==> src/rtl/card_pkg.sv <==
// card_pkg: shared constants, state encoding and count type for the card dealer
package card_pkg;
   localparam int CARD_W      = 4;
   localparam int MAX_VAL_DEF = 10;
   localparam int COPIES_DEF  = 2;
   localparam int DECK_SIZE   = MAX_VAL_DEF * COPIES_DEF;
   typedef logic [2:0] state_t;
   typedef logic [1:0] cnt_t;
   localparam state_t S_IDLE = 3'd0;
   localparam state_t S_REQ  = 3'd1;
   localparam state_t S_WAIT = 3'd2;
   localparam state_t S_CHK  = 3'd3;
   localparam state_t S_DONE = 3'd4;
endpackage

==> src/rtl/card_pick_lowest.sv <==
// card_pick_lowest: lowest card value that still has copies left in the deck
module card_pick_lowest
   import card_pkg::*;
#(
   parameter int MAX_VAL = MAX_VAL_DEF
) (
   input  cnt_t [MAX_VAL:1]   cnt,
   output logic [CARD_W-1:0] low,
   output logic              any
);
   // scan from the top so the smallest available value wins
   always_comb begin
      low = '0;
      for (int v = MAX_VAL; v >= 1; v--)
         if (cnt[v] != 2'd0) low = CARD_W'(v);
      any = low != '0;
   end
endmodule

==> src/rtl/card_deal_ctrl.sv <==
// card_deal_ctrl: sequences the random generator and deals one card per player
module card_deal_ctrl
   import card_pkg::*;
#(
   parameter int MAX_VAL   = MAX_VAL_DEF,
   parameter int COPIES    = COPIES_DEF,
   parameter int EN_CYCLES = 2,
   parameter int SETTLE    = 1,
   parameter int MAX_TRIES = 8
) (
   input  logic              clk,
   input  logic              clr,
   input  logic              deal,
   input  logic              new_deck,
   input  logic [CARD_W-1:0] rnd,
   output logic              rnd_en,
   output logic [CARD_W-1:0] card_a,
   output logic [CARD_W-1:0] card_b,
   output logic              cards_valid,
   output logic              busy,
   output logic              deck_empty,
   output logic [4:0]        cards_left
);
   localparam int TW = $clog2(MAX_TRIES);
   localparam logic [4:0] FULL = 5'(MAX_VAL * COPIES);
   state_t              state;
   logic                side;
   logic [TW-1:0]       tries;
   logic [3:0]          ctr;
   cnt_t [MAX_VAL:1]    cnt;
   logic [15:0]         avail;
   logic [CARD_W-1:0]   low;
   logic [CARD_W-1:0]   val;
   logic                any;
   logic                take;
   card_pick_lowest #(.MAX_VAL(MAX_VAL)) u_pick (
      .cnt (cnt),
      .low (low),
      .any (any)
   );
   // availability mask indexed directly by the raw draw; 0 and values above MAX_VAL stay clear
   always_comb begin
      avail = '0;
      for (int v = 1; v <= MAX_VAL; v++) avail[v] = cnt[v] != 2'd0;
   end
   assign take = avail[rnd] || tries == TW'(MAX_TRIES - 1);
   assign val  = avail[rnd] ? rnd : low;
   // dealer sequencer: draw request, settle, check, then hand out both cards
   always_ff @(posedge clk) begin
      if (!clr) begin
         state       <= S_IDLE;
         side        <= 1'b0;
         tries       <= '0;
         ctr         <= '0;
         rnd_en      <= 1'b0;
         card_a      <= '0;
         card_b      <= '0;
         cards_valid <= 1'b0;
         busy        <= 1'b0;
         cards_left  <= FULL;
         deck_empty  <= 1'b0;
         for (int v = 1; v <= MAX_VAL; v++) cnt[v] <= cnt_t'(COPIES);
      end else begin
         case (state)
            S_IDLE: begin
               if (new_deck) begin
                  for (int v = 1; v <= MAX_VAL; v++) cnt[v] <= cnt_t'(COPIES);
                  cards_left  <= FULL;
                  deck_empty  <= 1'b0;
                  cards_valid <= 1'b0;
               end else if (deal && !deck_empty) begin
                  cards_valid <= 1'b0;
                  side        <= 1'b0;
                  tries       <= '0;
                  ctr         <= '0;
                  rnd_en      <= 1'b1;
                  busy        <= 1'b1;
                  state       <= S_REQ;
               end
            end
            S_REQ: begin
               ctr <= ctr == 4'(EN_CYCLES - 1) ? 4'd0 : ctr + 4'd1;
               if (ctr == 4'(EN_CYCLES - 1)) begin
                  rnd_en <= 1'b0;
                  state  <= S_WAIT;
               end
            end
            S_WAIT: begin
               ctr <= ctr == 4'(SETTLE - 1) ? 4'd0 : ctr + 4'd1;
               if (ctr == 4'(SETTLE - 1)) state <= S_CHK;
            end
            S_CHK: begin
               if (take) begin
                  for (int v = 1; v <= MAX_VAL; v++)
                     if (val == CARD_W'(v)) cnt[v] <= cnt[v] - 2'd1;
                  cards_left <= cards_left - 5'd1;
                  deck_empty <= cards_left == 5'd1;
                  if (side) begin
                     card_b <= val;
                     state  <= S_DONE;
                  end else begin
                     card_a <= val;
                     side   <= 1'b1;
                     tries  <= '0;
                     rnd_en <= 1'b1;
                     state  <= S_REQ;
                  end
               end else begin
                  tries  <= tries + 1'b1;
                  rnd_en <= 1'b1;
                  state  <= S_REQ;
               end
            end
            S_DONE: begin
               cards_valid <= 1'b1;
               busy        <= 1'b0;
               state       <= S_IDLE;
            end
            default: state <= S_IDLE;
         endcase
      end
   end
   // the empty flag must agree with the per-value counts at every edge
   assert property (@(posedge clk) disable iff (!clr) deck_empty == !any);
endmodule
==> config.mk <==
export PLATFORM = ihp-sg13g2
export DESIGN_NAME = card_deal_ctrl
export DESIGN_NICKNAME = d
export VERILOG_FILES = /design/src/rtl/card_pkg.sv /design/src/rtl/card_pick_lowest.sv /design/src/rtl/card_deal_ctrl.sv
export SDC_FILE = /design/constraint.sdc
export NUM_CORES = 1
export LEC_CHECK = 0
export BUFFER_PORTS_ARGS = -buffer_cell sg13g2_buf_2
export CAP_MARGIN = 20
export CORE_MARGIN = 17
export CORE_UTILIZATION = 50
export DETAILED_ROUTE_END_ITERATION = 7
export HOLD_SLACK_MARGIN = 0.12
export PLACE_DENSITY = 0.74
export SKIP_LAST_GASP = 1
export SYNTH_ARGS = -nofsm -noshare
export SYNTH_HDL_FRONTEND = slang
export SYNTH_SLANG_ARGS = --single-unit
export TNS_END_PERCENT = 10
==> constraint.sdc <==
create_clock -name clk -period 1.8 [get_ports clk]
set_input_delay 0.36 -clock clk [delete_from_list [all_inputs] [get_ports clk]]
set_output_delay 0.36 -clock clk [all_outputs]
set_load 0.05 [all_outputs]
==> results of run 1 <==
==> through the flow <==
step	total power [mW]	hold WS (ps)	area [um^2]
floorplan	1.585	283.2	5514
global placement	1.638	276.3	5790
CTS	2.047	293.3	5920
global route	2.108	314.7	5920
finish	2.034	294.0	5920
detailed placement	1.639	280.2	5790
==> cell usage in the layout, fill, tap and decap left out, drive strengths merged <==
master,instances
a21oi,35
and3,5
inv,16
xor2,3
nor4,5
nand3,16
dfrbpq,48
or4,2
nand2,31
nand3b,6
o21ai,19
a22oi,9
nand4,2
mux2,9
nor3,17
a221oi,7
or2,10
nor2b,17
or3,5
nor2,40
tiehi,48
a21o,4
buf,55
nand2b,17
and2,9
==> how the worst min path moves through the flow <==
stage | startpoint | endpoint | cells past startpoint
CTS | rnd_en | rnd_en | 2
global placement | rnd_en | rnd_en | 2
floorplan | cnt[1] | cnt[1] | 2
global route | clr | cnt[17] | 2
detailed placement | rnd_en | rnd_en | 2
finish | rnd_en | rnd_en | 2
==> critical path: cells and delay by family (launching register included) <==
kind | cells | cell delay, ps
compound gates | 3 | 550
flops | 1 | 210
simple gates | 4 | 600
mux | 1 | 150
==> kinds of logic after synthesis <==
kind of cell	share of synthesized area [%]
AO/OA/AOI/OAI	14.73
buffers and inverters	3.859
multiplexers	3.262
AND/OR/NAND/NOR	31.71
other	0.1403
flip-flops	45.46
XOR/XNOR	0.8419
==> metal layers <==
layer | part of all wire, % | vias up | GRT usage, %
Metal1 | - | 1367 | -
Metal2 | 49 | 1138 | 18.77
Metal3 | 46 | 70 | 12.16
Metal4 | 4.4 | 0 | 0
Metal5 | 0 | - | 0
==> power groups by stage <==
stage | Combinational [mW] | Clock (mW) | Sequential, mW
global route | 0.219 | 0.461 | 1.43
floorplan | 0.134 | 0 | 1.45
detailed placement | 0.192 | 0 | 1.45
global placement | 0.191 | 0 | 1.45
finish | 0.195 | 0.409 | 1.43
CTS | 0.193 | 0.426 | 1.43
==> state kept, by name, indices dropped and copies added, names as in the netlist <==
| name | flops |
|---|---|
| cnt | 20 |
| cards_left | 5 |
| card_a | 4 |
| card_b | 4 |
| ctr | 4 |
| state | 3 |
| tries | 3 |
| busy | 1 |
| cards_valid | 1 |
| deck_empty | 1 |
| rnd_en | 1 |
| side | 1 |
==> area by class of cell <==
class                   instances  area [um^2]  share of cell area (%)
clock buffers                   9        130.6                   2.207
inverters                      16        87.09                   1.471
multi-input cells             268         2615                   44.16
flip-flops and latches         48         2351                   39.72
tie cells                      48        348.4                   5.884
repair buffers                 46        388.3                   6.558
==> summary.txt, run 1 <==
OUTCOME
-----------------------------------------------------------------------------------------------
Run status                                                                         finished, final reports clean

SETUP PATH
-----------------------------------------------------------------------------------------------
Setup crit start kind                                                                      flop
Top cell by count, worst path                                                      sg13g2_a21o_1
Critical Path Source                                                                     cnt[8]
Slowest stage delay, CP                                                                  310 ps
Category of the most critical setup path                                             reg -> reg
Crit. End Element                                                                          flop
Worst endpoint required time                                                            1910 ps
Worst EP arrival                                                                        1730 ps
Cell-by-cell trace of the critical path                                            or2_1 -> a21o_1 -> a221oi_1 -> and2_1 -> mux2_2 -> nand3_1 -> or3_1 -> a21o_1
Setup slack, reg-to-reg                                                                  180 ps
Worst r2r path cells                                                                          8
Startpoint of the worst register-to-register path                                        cnt[8]
Destination of the worst register-to-register timing path                                cnt[3]
Crit-path max FO                                                                              5
Destination of the critical timing path                                                  cnt[3]
Critical path's slowest cell                                                       sg13g2_a221oi_1

CLOCKING
-----------------------------------------------------------------------------------------------
Insertion delay of the later-clocked pin in the worst-skew pair                          220 ps
Longest Clk Path Bufs                                                                         2
CTS tree                                                                                  built
Number of sinks on the clock net                                                             48
Clock tree root buffer cell                                                        sg13g2_buf_4
Clock input transition at the sequential cells of the worst setup and hold paths          50 ps
Post-CTS Setup Inserts                                                                        0
Number of H-tree levels                                                                       3
Number of gates resized after cts                                                             0
Clock buffer count from CTS                                                                   9
Hold buffers post-CTS                                                                         0

STA
-----------------------------------------------------------------------------------------------
Worst slew slack as a fraction of its limit                                              87.29%
Final number of max-transition violations                                                     0
RSZ-0062 raised after global routing                                                         no
Summed negative setup slack over all endpoints                                             0 ps
Fmax achieved                                                                        0.6183 GHz
Shortest period the worst path allows                                                   1617 ps
PnR worst setup slack                                                                  182.7 ps
Transition time at the pin with the least slew margin                                  318.8 ps
Fin. Hold Viols                                                                               0
Share of the cycle needed by the critical path after routing                             89.85%
Post-route clock skew                                                                  6.508 ps
Number of max-fanout violations in the final report                                           0
Final count of negative-setup-slack endpoints                                                 0

LOGIC SYNTHESIS
-----------------------------------------------------------------------------------------------
Cell type with the largest total area after synthesis                              sg13g2_dfrbpq_1
Post-synth design cell area                                                        0.005173 mm^2
Fraction of the yosys area taken by sequential cells                                     45.46%
Fraction of synthesized cell area taken by the top area cell type                        45.46%
Leading post-synthesis cells by cell area                                          sg13g2_dfrbpq_1 45%, sg13g2_a21oi_1 5.4%, sg13g2_nor2_1 5.3%
Leading cell types by count after synthesis                                        48 x sg13g2_dfrbpq_1, 38 x sg13g2_nor2_1, 31 x sg13g2_a21oi_1
Mean cell area of the mapped netlist                                                 14.99 um^2
Flip-flop and latch count after synthesis                                                    48
Yosys Warn Count                                                                              1
Most frequently used cell type in the post-synthesis netlist                       sg13g2_dfrbpq_1
Post-Syn Instances                                                                          345
Number of distinct library cells after synthesis                                             34
Prevailing post-synth register cell                                                sg13g2_dfrbpq_1

GLOBAL ROUTE
-----------------------------------------------------------------------------------------------
Vias in the first global route                                                             2628
Tot GR Track Use                                                                         7.546%
Largest net degree at the start of global routing                                             9
Total gr overflow                                                                             0
Antenna violations before repair                                                              0
Wire length of the first global-routing pass                                           15.81 mm

ROUTING
-----------------------------------------------------------------------------------------------
Metal3 routed wirelength                                                               4.412 mm
Detailed-routing iteration count for the pre-antenna-repair pass                              4
Routed vias                                                                                2575
Total wirelength of the detailed-routed design                                         9.492 mm
Remaining design rule violation count                                                         0
Average via count per standard cell                                                       5.920
Metal4 layer wire length in the routed design                                            413 um
WL per Instance                                                                        21.82 um
Initial detailed-routing violation count                                                    174
Routed Metal2 length                                                                   4.666 mm
Count of antenna-violating nets left after detailed routing                                   0

POWER AND IR DROP
-----------------------------------------------------------------------------------------------
Internal portion of total power                                                        1.672 mW
Maximum resistive drop on vdd                                                           3364 uV
Fraction of power spent switching nets                                                   17.78%
Combinational power share                                                                  9.6%
Switch Pwr                                                                             361.5 uW
Power per cell area                                                                343.5 mW/mm^2
Sequential power share                                                                    70.3%
Lkg Pwr                                                                                267.1 nW
Clock group share of total power                                                          20.1%

FINAL LAYOUT
-----------------------------------------------------------------------------------------------
Cell Count, Final, Fillers Out                                                              435
Layout fillers                                                                              574
Area added between synthesis and finish                                                  14.45%
Fraction of final layout cells sized beyond drive strength 1                             11.49%
Number of diodes                                                                              0
Layout Nets                                                                                 445
Core Util, Final                                                                         59.48%

DIE
-----------------------------------------------------------------------------------------------
Core area                                                                          0.009954 mm^2
Num rows                                                                                     26
Initial cell density of the core                                                         51.97%
Total I/O pin count                                                                          25
Chip height                                                                            135.7 um
Number of well taps                                                                           0
Die width                                                                              135.7 um
Full die area                                                                      0.01842 mm^2

PLACED DESIGN
-----------------------------------------------------------------------------------------------
Number of instances in the placed design                                                    426
Half-perimeter wire length of the detailed placement result                            7.513 mm
Number of port buffers                                                                       24
Placer Congestion                                                                        0.4755
Worst setup slack after placement                                                      19.51 ps

RUN
-----------------------------------------------------------------------------------------------
Max-cap violations                                                                            0

MIN PATH
-----------------------------------------------------------------------------------------------
Hold/Removal Path Class                                                              reg -> reg

(Power assumes the default switching activity.)
==> run 2: changes to the inputs <==
--- a/config.mk
+++ b/config.mk
@@ -5,11 +5,12 @@
 export SDC_FILE = /design/constraint.sdc
 export NUM_CORES = 1
 export LEC_CHECK = 0
-export BUFFER_PORTS_ARGS = -buffer_cell sg13g2_buf_2
+export BUFFER_PORTS_ARGS = -buffer_cell sg13g2_buf_4
 export CAP_MARGIN = 20
 export CORE_MARGIN = 17
 export CORE_UTILIZATION = 50
 export DETAILED_ROUTE_END_ITERATION = 7
+export GPL_TIMING_DRIVEN = 0
 export HOLD_SLACK_MARGIN = 0.12
 export PLACE_DENSITY = 0.74
 export SKIP_LAST_GASP = 1
==> run 2 against run 1 <==
Net effect:
- combinational power is 11% higher
- count of clock-buffer cells in the layout stayed put
- non-clock buffer count increased by 9
- design area increased by 4.0%
- sequential power hardly changed
- clock power is 1% higher
- register-to-register slack got worse by 90 ps
- clock skew is 0.83 ps higher
- setup slack worse by 91 ps
- sequential share of layout area shrank 1.4 points
- hold slack better by 2.7 ps
- via count rose by 3.8%
==> summary.txt, run 2 (synthesis results as in run 1) <==
FINAL LAYOUT
-----------------------------------------------------------------------------------------------
Largest register FFs                                                                         20   unchanged
Fraction of final layout cells sized beyond drive strength 1                             13.96%   +2.5 points
Layout Nets                                                                                 454   +2.0%
Leading cell types in the layout, fill and taps excluded                           48 x sg13g2_tiehi, 43 x sg13g2_dfrbpq_1, 38 x sg13g2_nor2_1
Combined area of the multi-input logic cells                                       0.002615 mm^2   unchanged
Layout fillers                                                                              555   -3.3%
Number of diodes                                                                              0   unchanged
Register with the most flip-flops                                                           cnt
Area added between synthesis and finish                                                  18.98%
Commonest non-fill, non-tap cell in the layout                                     sg13g2_tiehi
Registers with the highest flip-flop counts                                        cnt x20, cards_left x5
Sequential cell area                                                               0.002361 mm^2   +0.39%

PLACED DESIGN
-----------------------------------------------------------------------------------------------
Placer Congestion                                                                        0.4744   -0.23%
Worst setup slack after placement                                                     -273.5 ps   -293.0 ps
Half-perimeter wire length of the detailed placement result                            8.088 mm   +7.7%
Number of port buffers                                                                       24   unchanged

SETUP PATH
-----------------------------------------------------------------------------------------------
Startpoint of the worst register-to-register path                                        cnt[8]
Destination of the worst register-to-register timing path                                cnt[3]
Crit. End Element                                                                          flop
Setup crit start kind                                                                      flop
Crit-path max FO                                                                              8   +3
Setup slack, reg-to-reg                                                                   90 ps   -90 ps
Worst endpoint required time                                                            1920 ps   about the same
Worst EP arrival                                                                        1830 ps   +100 ps
Worst r2r path cells                                                                         10   +2
Category of the most critical setup path                                             reg -> reg

POWER AND IR DROP
-----------------------------------------------------------------------------------------------
Power per cell area                                                                334.6 mW/mm^2   -2.6%
Maximum resistive drop on vdd                                                           4295 uV   +28%
Lkg Pwr                                                                                261.2 nW   -2.2%

CLOCKING
-----------------------------------------------------------------------------------------------
Longest Clk Path Bufs                                                                         2   unchanged
Hold buffers post-CTS                                                                         0   unchanged
Number of H-tree levels                                                                       3   unchanged
Clock tree root buffer cell                                                        sg13g2_buf_4
Insertion delay of the later-clocked pin in the worst-skew pair                          230 ps   about the same
Number of sinks on the clock net                                                             48   unchanged
Clock buffer count from CTS                                                                   9   unchanged
CTS tree                                                                                  built
Clock input transition at the sequential cells of the worst setup and hold paths          50 ps   about the same

GLOBAL ROUTE
-----------------------------------------------------------------------------------------------
Tot GR Track Use                                                                         8.031%   +0.49 points
Vias in the first global route                                                             2662   +1.3%
Total gr overflow                                                                             0   unchanged
Largest net degree at the start of global routing                                             9   unchanged
Wire length of the first global-routing pass                                           16.67 mm   +5.4%
Antenna violations before repair                                                              0   unchanged

DIE
-----------------------------------------------------------------------------------------------
Initial cell density of the core                                                         51.97%   unchanged
Chip height                                                                            135.7 um   unchanged
Total I/O pin count                                                                          25   unchanged
Full die area                                                                      0.01842 mm^2   unchanged
Number of well taps                                                                           0   unchanged
Core area                                                                          0.009954 mm^2   unchanged
Die width                                                                              135.7 um   unchanged
Num rows                                                                                     26   unchanged

STA
-----------------------------------------------------------------------------------------------
Transition time at the pin with the least slew margin                                  337.8 ps   +19.03 ps
Shortest period the worst path allows                                                   1709 ps   +91.19 ps
Fin. Hold Viols                                                                               0   unchanged
RSZ-0062 raised after global routing                                                        yes
Share of the cycle needed by the critical path after routing                             94.92%   +5.1 points
Post-route clock skew                                                                  7.342 ps   +0.8341 ps
Worst slew slack as a fraction of its limit                                              86.53%   -0.76 points
Final number of max-transition violations                                                     0   unchanged
Summed negative setup slack over all endpoints                                             0 ps   unchanged
PnR worst setup slack                                                                  91.47 ps   -91.19 ps
Final count of negative-setup-slack endpoints                                                 0   unchanged
Fmax achieved                                                                        0.5853 GHz   -5.3%
Number of max-fanout violations in the final report                                           0   unchanged
Worst hold slack after final layout                                                    296.7 ps   +2.731 ps

MIN PATH
-----------------------------------------------------------------------------------------------
Number of cells traversed by the worst hold path                                              2   unchanged
Hold path startpoint                                                                     rnd_en
Hold/Removal Path Class                                                              reg -> reg
Destination of the worst hold path                                                       rnd_en

ROUTING
-----------------------------------------------------------------------------------------------
Routed vias                                                                                2674   +3.8%
Count of antenna-violating nets left after detailed routing                                   0   unchanged
Total wirelength of the detailed-routed design                                         10.41 mm   +9.7%
WL per Instance                                                                        23.44 um   +7.4%
Detailed-routing iteration count for the pre-antenna-repair pass                              4   unchanged
Average via count per standard cell                                                       6.023   +1.7%
Remaining design rule violation count                                                         0   unchanged
Initial detailed-routing violation count                                                    233   +34%

RUN
-----------------------------------------------------------------------------------------------
Max-cap violations                                                                            0   unchanged

OUTCOME
-----------------------------------------------------------------------------------------------
Run status                                                                         finished, final reports clean

## run 2: per-stage QoR
stage / instances / utilization [%] / instance area [um^2] / total power [mW]
finish: 444 / 61.83 / 6154 / 2.060
global route: 444 / 61.83 / 6154 / 2.132
CTS: 438 / 61.16 / 6087 / 2.061
detailed placement: 428 / 59.77 / 5949 / 1.651
floorplan: 392 / - / 5514 / 1.585
global placement: 416 / 58.90 / 5862 / 1.639
## run 2: per-layer routing
metal / routed length, um / vias to the layer above / GRT usage [%]
Metal1: - / 1384 / -
Metal5: 18 / - / 0
Metal2: 5236 / 1209 / 19.87
Metal3: 4684 / 78 / 12.93
Metal4: 468 / 3 / 0.1278
## run 2: where the power goes
group          internal [mW]  switching [mW]
Combinational         0.0803           0.137
Sequential              1.42         0.00846
Clock                  0.184           0.230
Total                   1.68           0.375
## run 2: repair_timing
item | in CTS | in global routing
setup endpoints to repair | 8 | 19
gates resized for setup | 0 | 10
pin swaps | 1 | 6
setup buffers | 1 | 6
## run 2: cell type report
class / instances / area share (%)
Timing Repair Buffer: 43 / 8.137
Tie cell: 48 / 5.660
Inverter: 16 / 1.415
Multi-Input combinational cell: 268 / 42.48
Sequential cell: 48 / 38.35
Buffer: 12 / 1.828
Clock buffer: 9 / 2.123
## run 2: how the worst max path moves through the flow
| stage | from | to | slack, ps | cells after the start |
|---|---|---|---|---|
| after floorplan | rnd[0] | cnt[4] | 190 | 10 |
| after global placement | rnd[0] | cnt[3] | -130 | 9 |
| after detailed placement | rnd[0] | cnt[4] | -270 | 12 |
| after CTS | cnt[10] | cnt[4] | 7 | 11 |
| after global routing | cnt[8] | cnt[3] | -20 | 10 |
| final | cnt[8] | cnt[3] | 90 | 10 |
## run 2: worst max-delay path: stages (launching register included)
cell             delay [ps]
sg13g2_dfrbpq_2         210
sg13g2_or2_1            140
sg13g2_a221oi_1         150
sg13g2_o21ai_1          110
sg13g2_buf_1            120
sg13g2_a21oi_2          110
sg13g2_buf_2            160
sg13g2_mux2_2           180
sg13g2_nand3_1          140
sg13g2_or3_1            160
sg13g2_a21o_1           120
==> run 3: changes to the inputs <==
--- a/config.mk
+++ b/config.mk
@@ -7,7 +7,6 @@
 export LEC_CHECK = 0
 export BUFFER_PORTS_ARGS = -buffer_cell sg13g2_buf_4
 export CAP_MARGIN = 20
-export CORE_MARGIN = 17
 export CORE_UTILIZATION = 50
 export DETAILED_ROUTE_END_ITERATION = 7
 export GPL_TIMING_DRIVEN = 0
==> run 3 against run 2 <==
Net effect:
- wire length down 3.8%
- clock skew up 0.80 ps
- non-clock buffer count down 1
- register-to-register slack better by 20 ps
- first-iteration DRC count down 32%
- design area about the same
- via count down 2.8%
- die area up 1.5%
- power down 0.23%
- count of clock-buffer cells in the layout unchanged
- fmax up 0.95%
==> summary.txt, run 3 (synthesis results as in run 1) <==
OUTCOME
-----------------------------------------------------------------------------------------------
Run status                                                                         finished, final reports clean

ROUTING
-----------------------------------------------------------------------------------------------
Average via count per standard cell                                                       5.869   -2.5%
Detailed-routing iteration count for the pre-antenna-repair pass                              4   unchanged
Total wirelength of the detailed-routed design                                         10.01 mm   -3.8%
Initial detailed-routing violation count                                                    159   -32%
Count of antenna-violating nets left after detailed routing                                   0   unchanged
Routed vias                                                                                2600   -2.8%
Remaining design rule violation count                                                         0   unchanged
WL per Instance                                                                        22.60 um   -3.6%

DIE
-----------------------------------------------------------------------------------------------
Number of well taps                                                                           0   unchanged
Die width                                                                              136.7 um   +0.74%
Total I/O pin count                                                                          25   unchanged
Num rows                                                                                     26   unchanged
Chip height                                                                            136.7 um   +0.74%
Initial cell density of the core                                                         51.97%   unchanged
Full die area                                                                      0.01869 mm^2   +1.5%
Core area                                                                          0.009954 mm^2   unchanged

PLACED DESIGN
-----------------------------------------------------------------------------------------------
Worst setup slack after placement                                                     -286.8 ps   -13.23 ps
Number of port buffers                                                                       24   unchanged
Placer Congestion                                                                        0.4736   -0.17%
Standard cell area after detailed placement                                        0.005949 mm^2   unchanged
Half-perimeter wire length of the detailed placement result                            7.937 mm   -1.9%

STA
-----------------------------------------------------------------------------------------------
Final count of negative-setup-slack endpoints                                                 0   unchanged
PnR worst setup slack                                                                  107.6 ps   +16.14 ps
Post-route clock skew                                                                  8.140 ps   +0.7975 ps
Worst slew slack as a fraction of its limit                                              87.07%   +0.54 points
Fin. Hold Viols                                                                               0   unchanged
Shortest period the worst path allows                                                   1692 ps   -16.14 ps
Fmax achieved                                                                        0.5909 GHz   +0.95%
Number of max-fanout violations in the final report                                           0   unchanged
RSZ-0062 raised after global routing                                                        yes
Summed negative setup slack over all endpoints                                             0 ps   unchanged
Transition time at the pin with the least slew margin                                  324.3 ps   -13.53 ps
Share of the cycle needed by the critical path after routing                             94.02%   -0.90 points
Final number of max-transition violations                                                     0   unchanged

RUN
-----------------------------------------------------------------------------------------------
Max-cap violations                                                                            0   unchanged

SETUP PATH
-----------------------------------------------------------------------------------------------
Setup crit start kind                                                                      flop
Startpoint of the worst register-to-register path                                        cnt[2]
Destination of the worst register-to-register timing path                                cnt[4]
Setup slack, reg-to-reg                                                                  110 ps   +20 ps
Crit. End Element                                                                          flop
Worst endpoint required time                                                            1900 ps   -20 ps
Worst r2r path cells                                                                         11   +1
Crit-path max FO                                                                              8   unchanged
Category of the most critical setup path                                             reg -> reg
Worst EP arrival                                                                        1800 ps   -30 ps

GLOBAL ROUTE
-----------------------------------------------------------------------------------------------
Vias in the first global route                                                             2607   -2.1%
Largest net degree at the start of global routing                                             9   unchanged
Total gr overflow                                                                             0   unchanged
Antenna violations before repair                                                              0   unchanged
Tot GR Track Use                                                                         7.812%   -0.22 points
Wire length of the first global-routing pass                                           16.23 mm   -2.6%

CLOCKING
-----------------------------------------------------------------------------------------------
Clock input transition at the sequential cells of the worst setup and hold paths          50 ps   about the same
Clock tree root buffer cell                                                        sg13g2_buf_4
Number of sinks on the clock net                                                             48   unchanged
CTS tree                                                                                  built
Clock buffer count from CTS                                                                   9   unchanged
Insertion delay of the later-clocked pin in the worst-skew pair                          230 ps   about the same
Longest Clk Path Bufs                                                                         2   unchanged
Number of H-tree levels                                                                       3   unchanged
Hold buffers post-CTS                                                                         0   unchanged

MIN PATH
-----------------------------------------------------------------------------------------------
Destination of the worst hold path                                                       rnd_en
Hold path startpoint                                                                     rnd_en
Hold/Removal Path Class                                                              reg -> reg
Number of cells traversed by the worst hold path                                              2   unchanged

FINAL LAYOUT
-----------------------------------------------------------------------------------------------
Register with the most flip-flops                                                           cnt
Fraction of final layout cells sized beyond drive strength 1                             13.54%   -0.42 points
Post-route standard cell area excluding fillers                                    0.006149 mm^2   about the same
Registers with the highest flip-flop counts                                        cnt x20, cards_left x5
Number of diodes                                                                              0   unchanged
Largest register FFs                                                                         20   unchanged
Layout Nets                                                                                 453   -0.22%
Core Util, Final                                                                         61.78%   about the same
Area added between synthesis and finish                                                  18.87%   about the same
Commonest non-fill, non-tap cell in the layout                                     sg13g2_tiehi
Leading cell types in the layout, fill and taps excluded                           48 x sg13g2_tiehi, 44 x sg13g2_dfrbpq_1, 38 x sg13g2_nor2_1, 38 x sg13g2_buf_4, 31 x sg13g2_a21oi_1

POWER AND IR DROP
-----------------------------------------------------------------------------------------------
Maximum resistive drop on vdd                                                           6701 uV   +56%
Lkg Pwr                                                                                264.2 nW   +1.2%
Power per cell area                                                                334.2 mW/mm^2   -0.14%
Total Power                                                                            2.055 mW   -0.23%

## run 3: cell count changes in the layout (fill, tap and decap cells not counted)
cell	before	now
sg13g2_buf_2	6	4
sg13g2_dfrbpq_1	43	44
sg13g2_buf_4	37	38
sg13g2_dfrbpq_2	5	4
## run 3: final cells by class
| cell class | instances | area, um^2 |
|---|---|---|
| fill | 543 | 3805 |
| timing repair buffer | 42 | 497.1 |
| multi-input combinational | 268 | 2615 |
| buffer | 12 | 112.5 |
| clock buffer | 9 | 130.6 |
| sequential | 48 | 2359 |
| tie | 48 | 348.4 |
| inverter | 16 | 87.09 |
## run 3: worst max-delay path by stage
stage                     startpoint       to  depth (start not counted)
after floorplan               rnd[0]   cnt[4]                         10
after global placement        rnd[0]   cnt[3]                          9
after detailed placement      rnd[0]   cnt[4]                         12
after CTS                    cnt[10]   cnt[3]                          9
after global routing        state[0]  cnt[18]                         11
final                         cnt[2]   cnt[4]                         11
## run 3: timing repair
item	in CTS	in global routing
setup buffers	1	5
pin swaps	1	6
gates resized for setup	1	8
endpoints found under the setup margin	8	22
## run 3: through the flow
stage / hold WS, ps / std cells
finish: 292.6 / 443
global route: 325.2 / 443
CTS: 301.3 / 438
detailed placement: 289.6 / 428
global placement: 280.0 / 416
floorplan: 283.2 / 392
## run 3: critical path: stages (launching register included)
cell and delay, ps:
sg13g2_dfrbpq_1 260, sg13g2_or2_1 120, sg13g2_a22oi_1 90, sg13g2_a21oi_2 120, sg13g2_a221oi_1 110, sg13g2_buf_4 120
sg13g2_o21ai_1 130, sg13g2_buf_4 140, sg13g2_buf_4 120, sg13g2_nand3_1 130, sg13g2_or3_1 170, sg13g2_a21oi_2 70
## run 3: routing by layer
metal,GRT usage [%],vias up,wire length (um)
Metal3,12.52,50,4594
Metal5,0,-,8
Metal2,19.52,1170,5172
Metal4,0,2,234
Metal1,-,1378,-
## run 3: power by group
group | internal, mW | switching, mW
registers | 1.42 | 0.00775
logic | 0.0816 | 0.135
clock network | 0.184 | 0.227
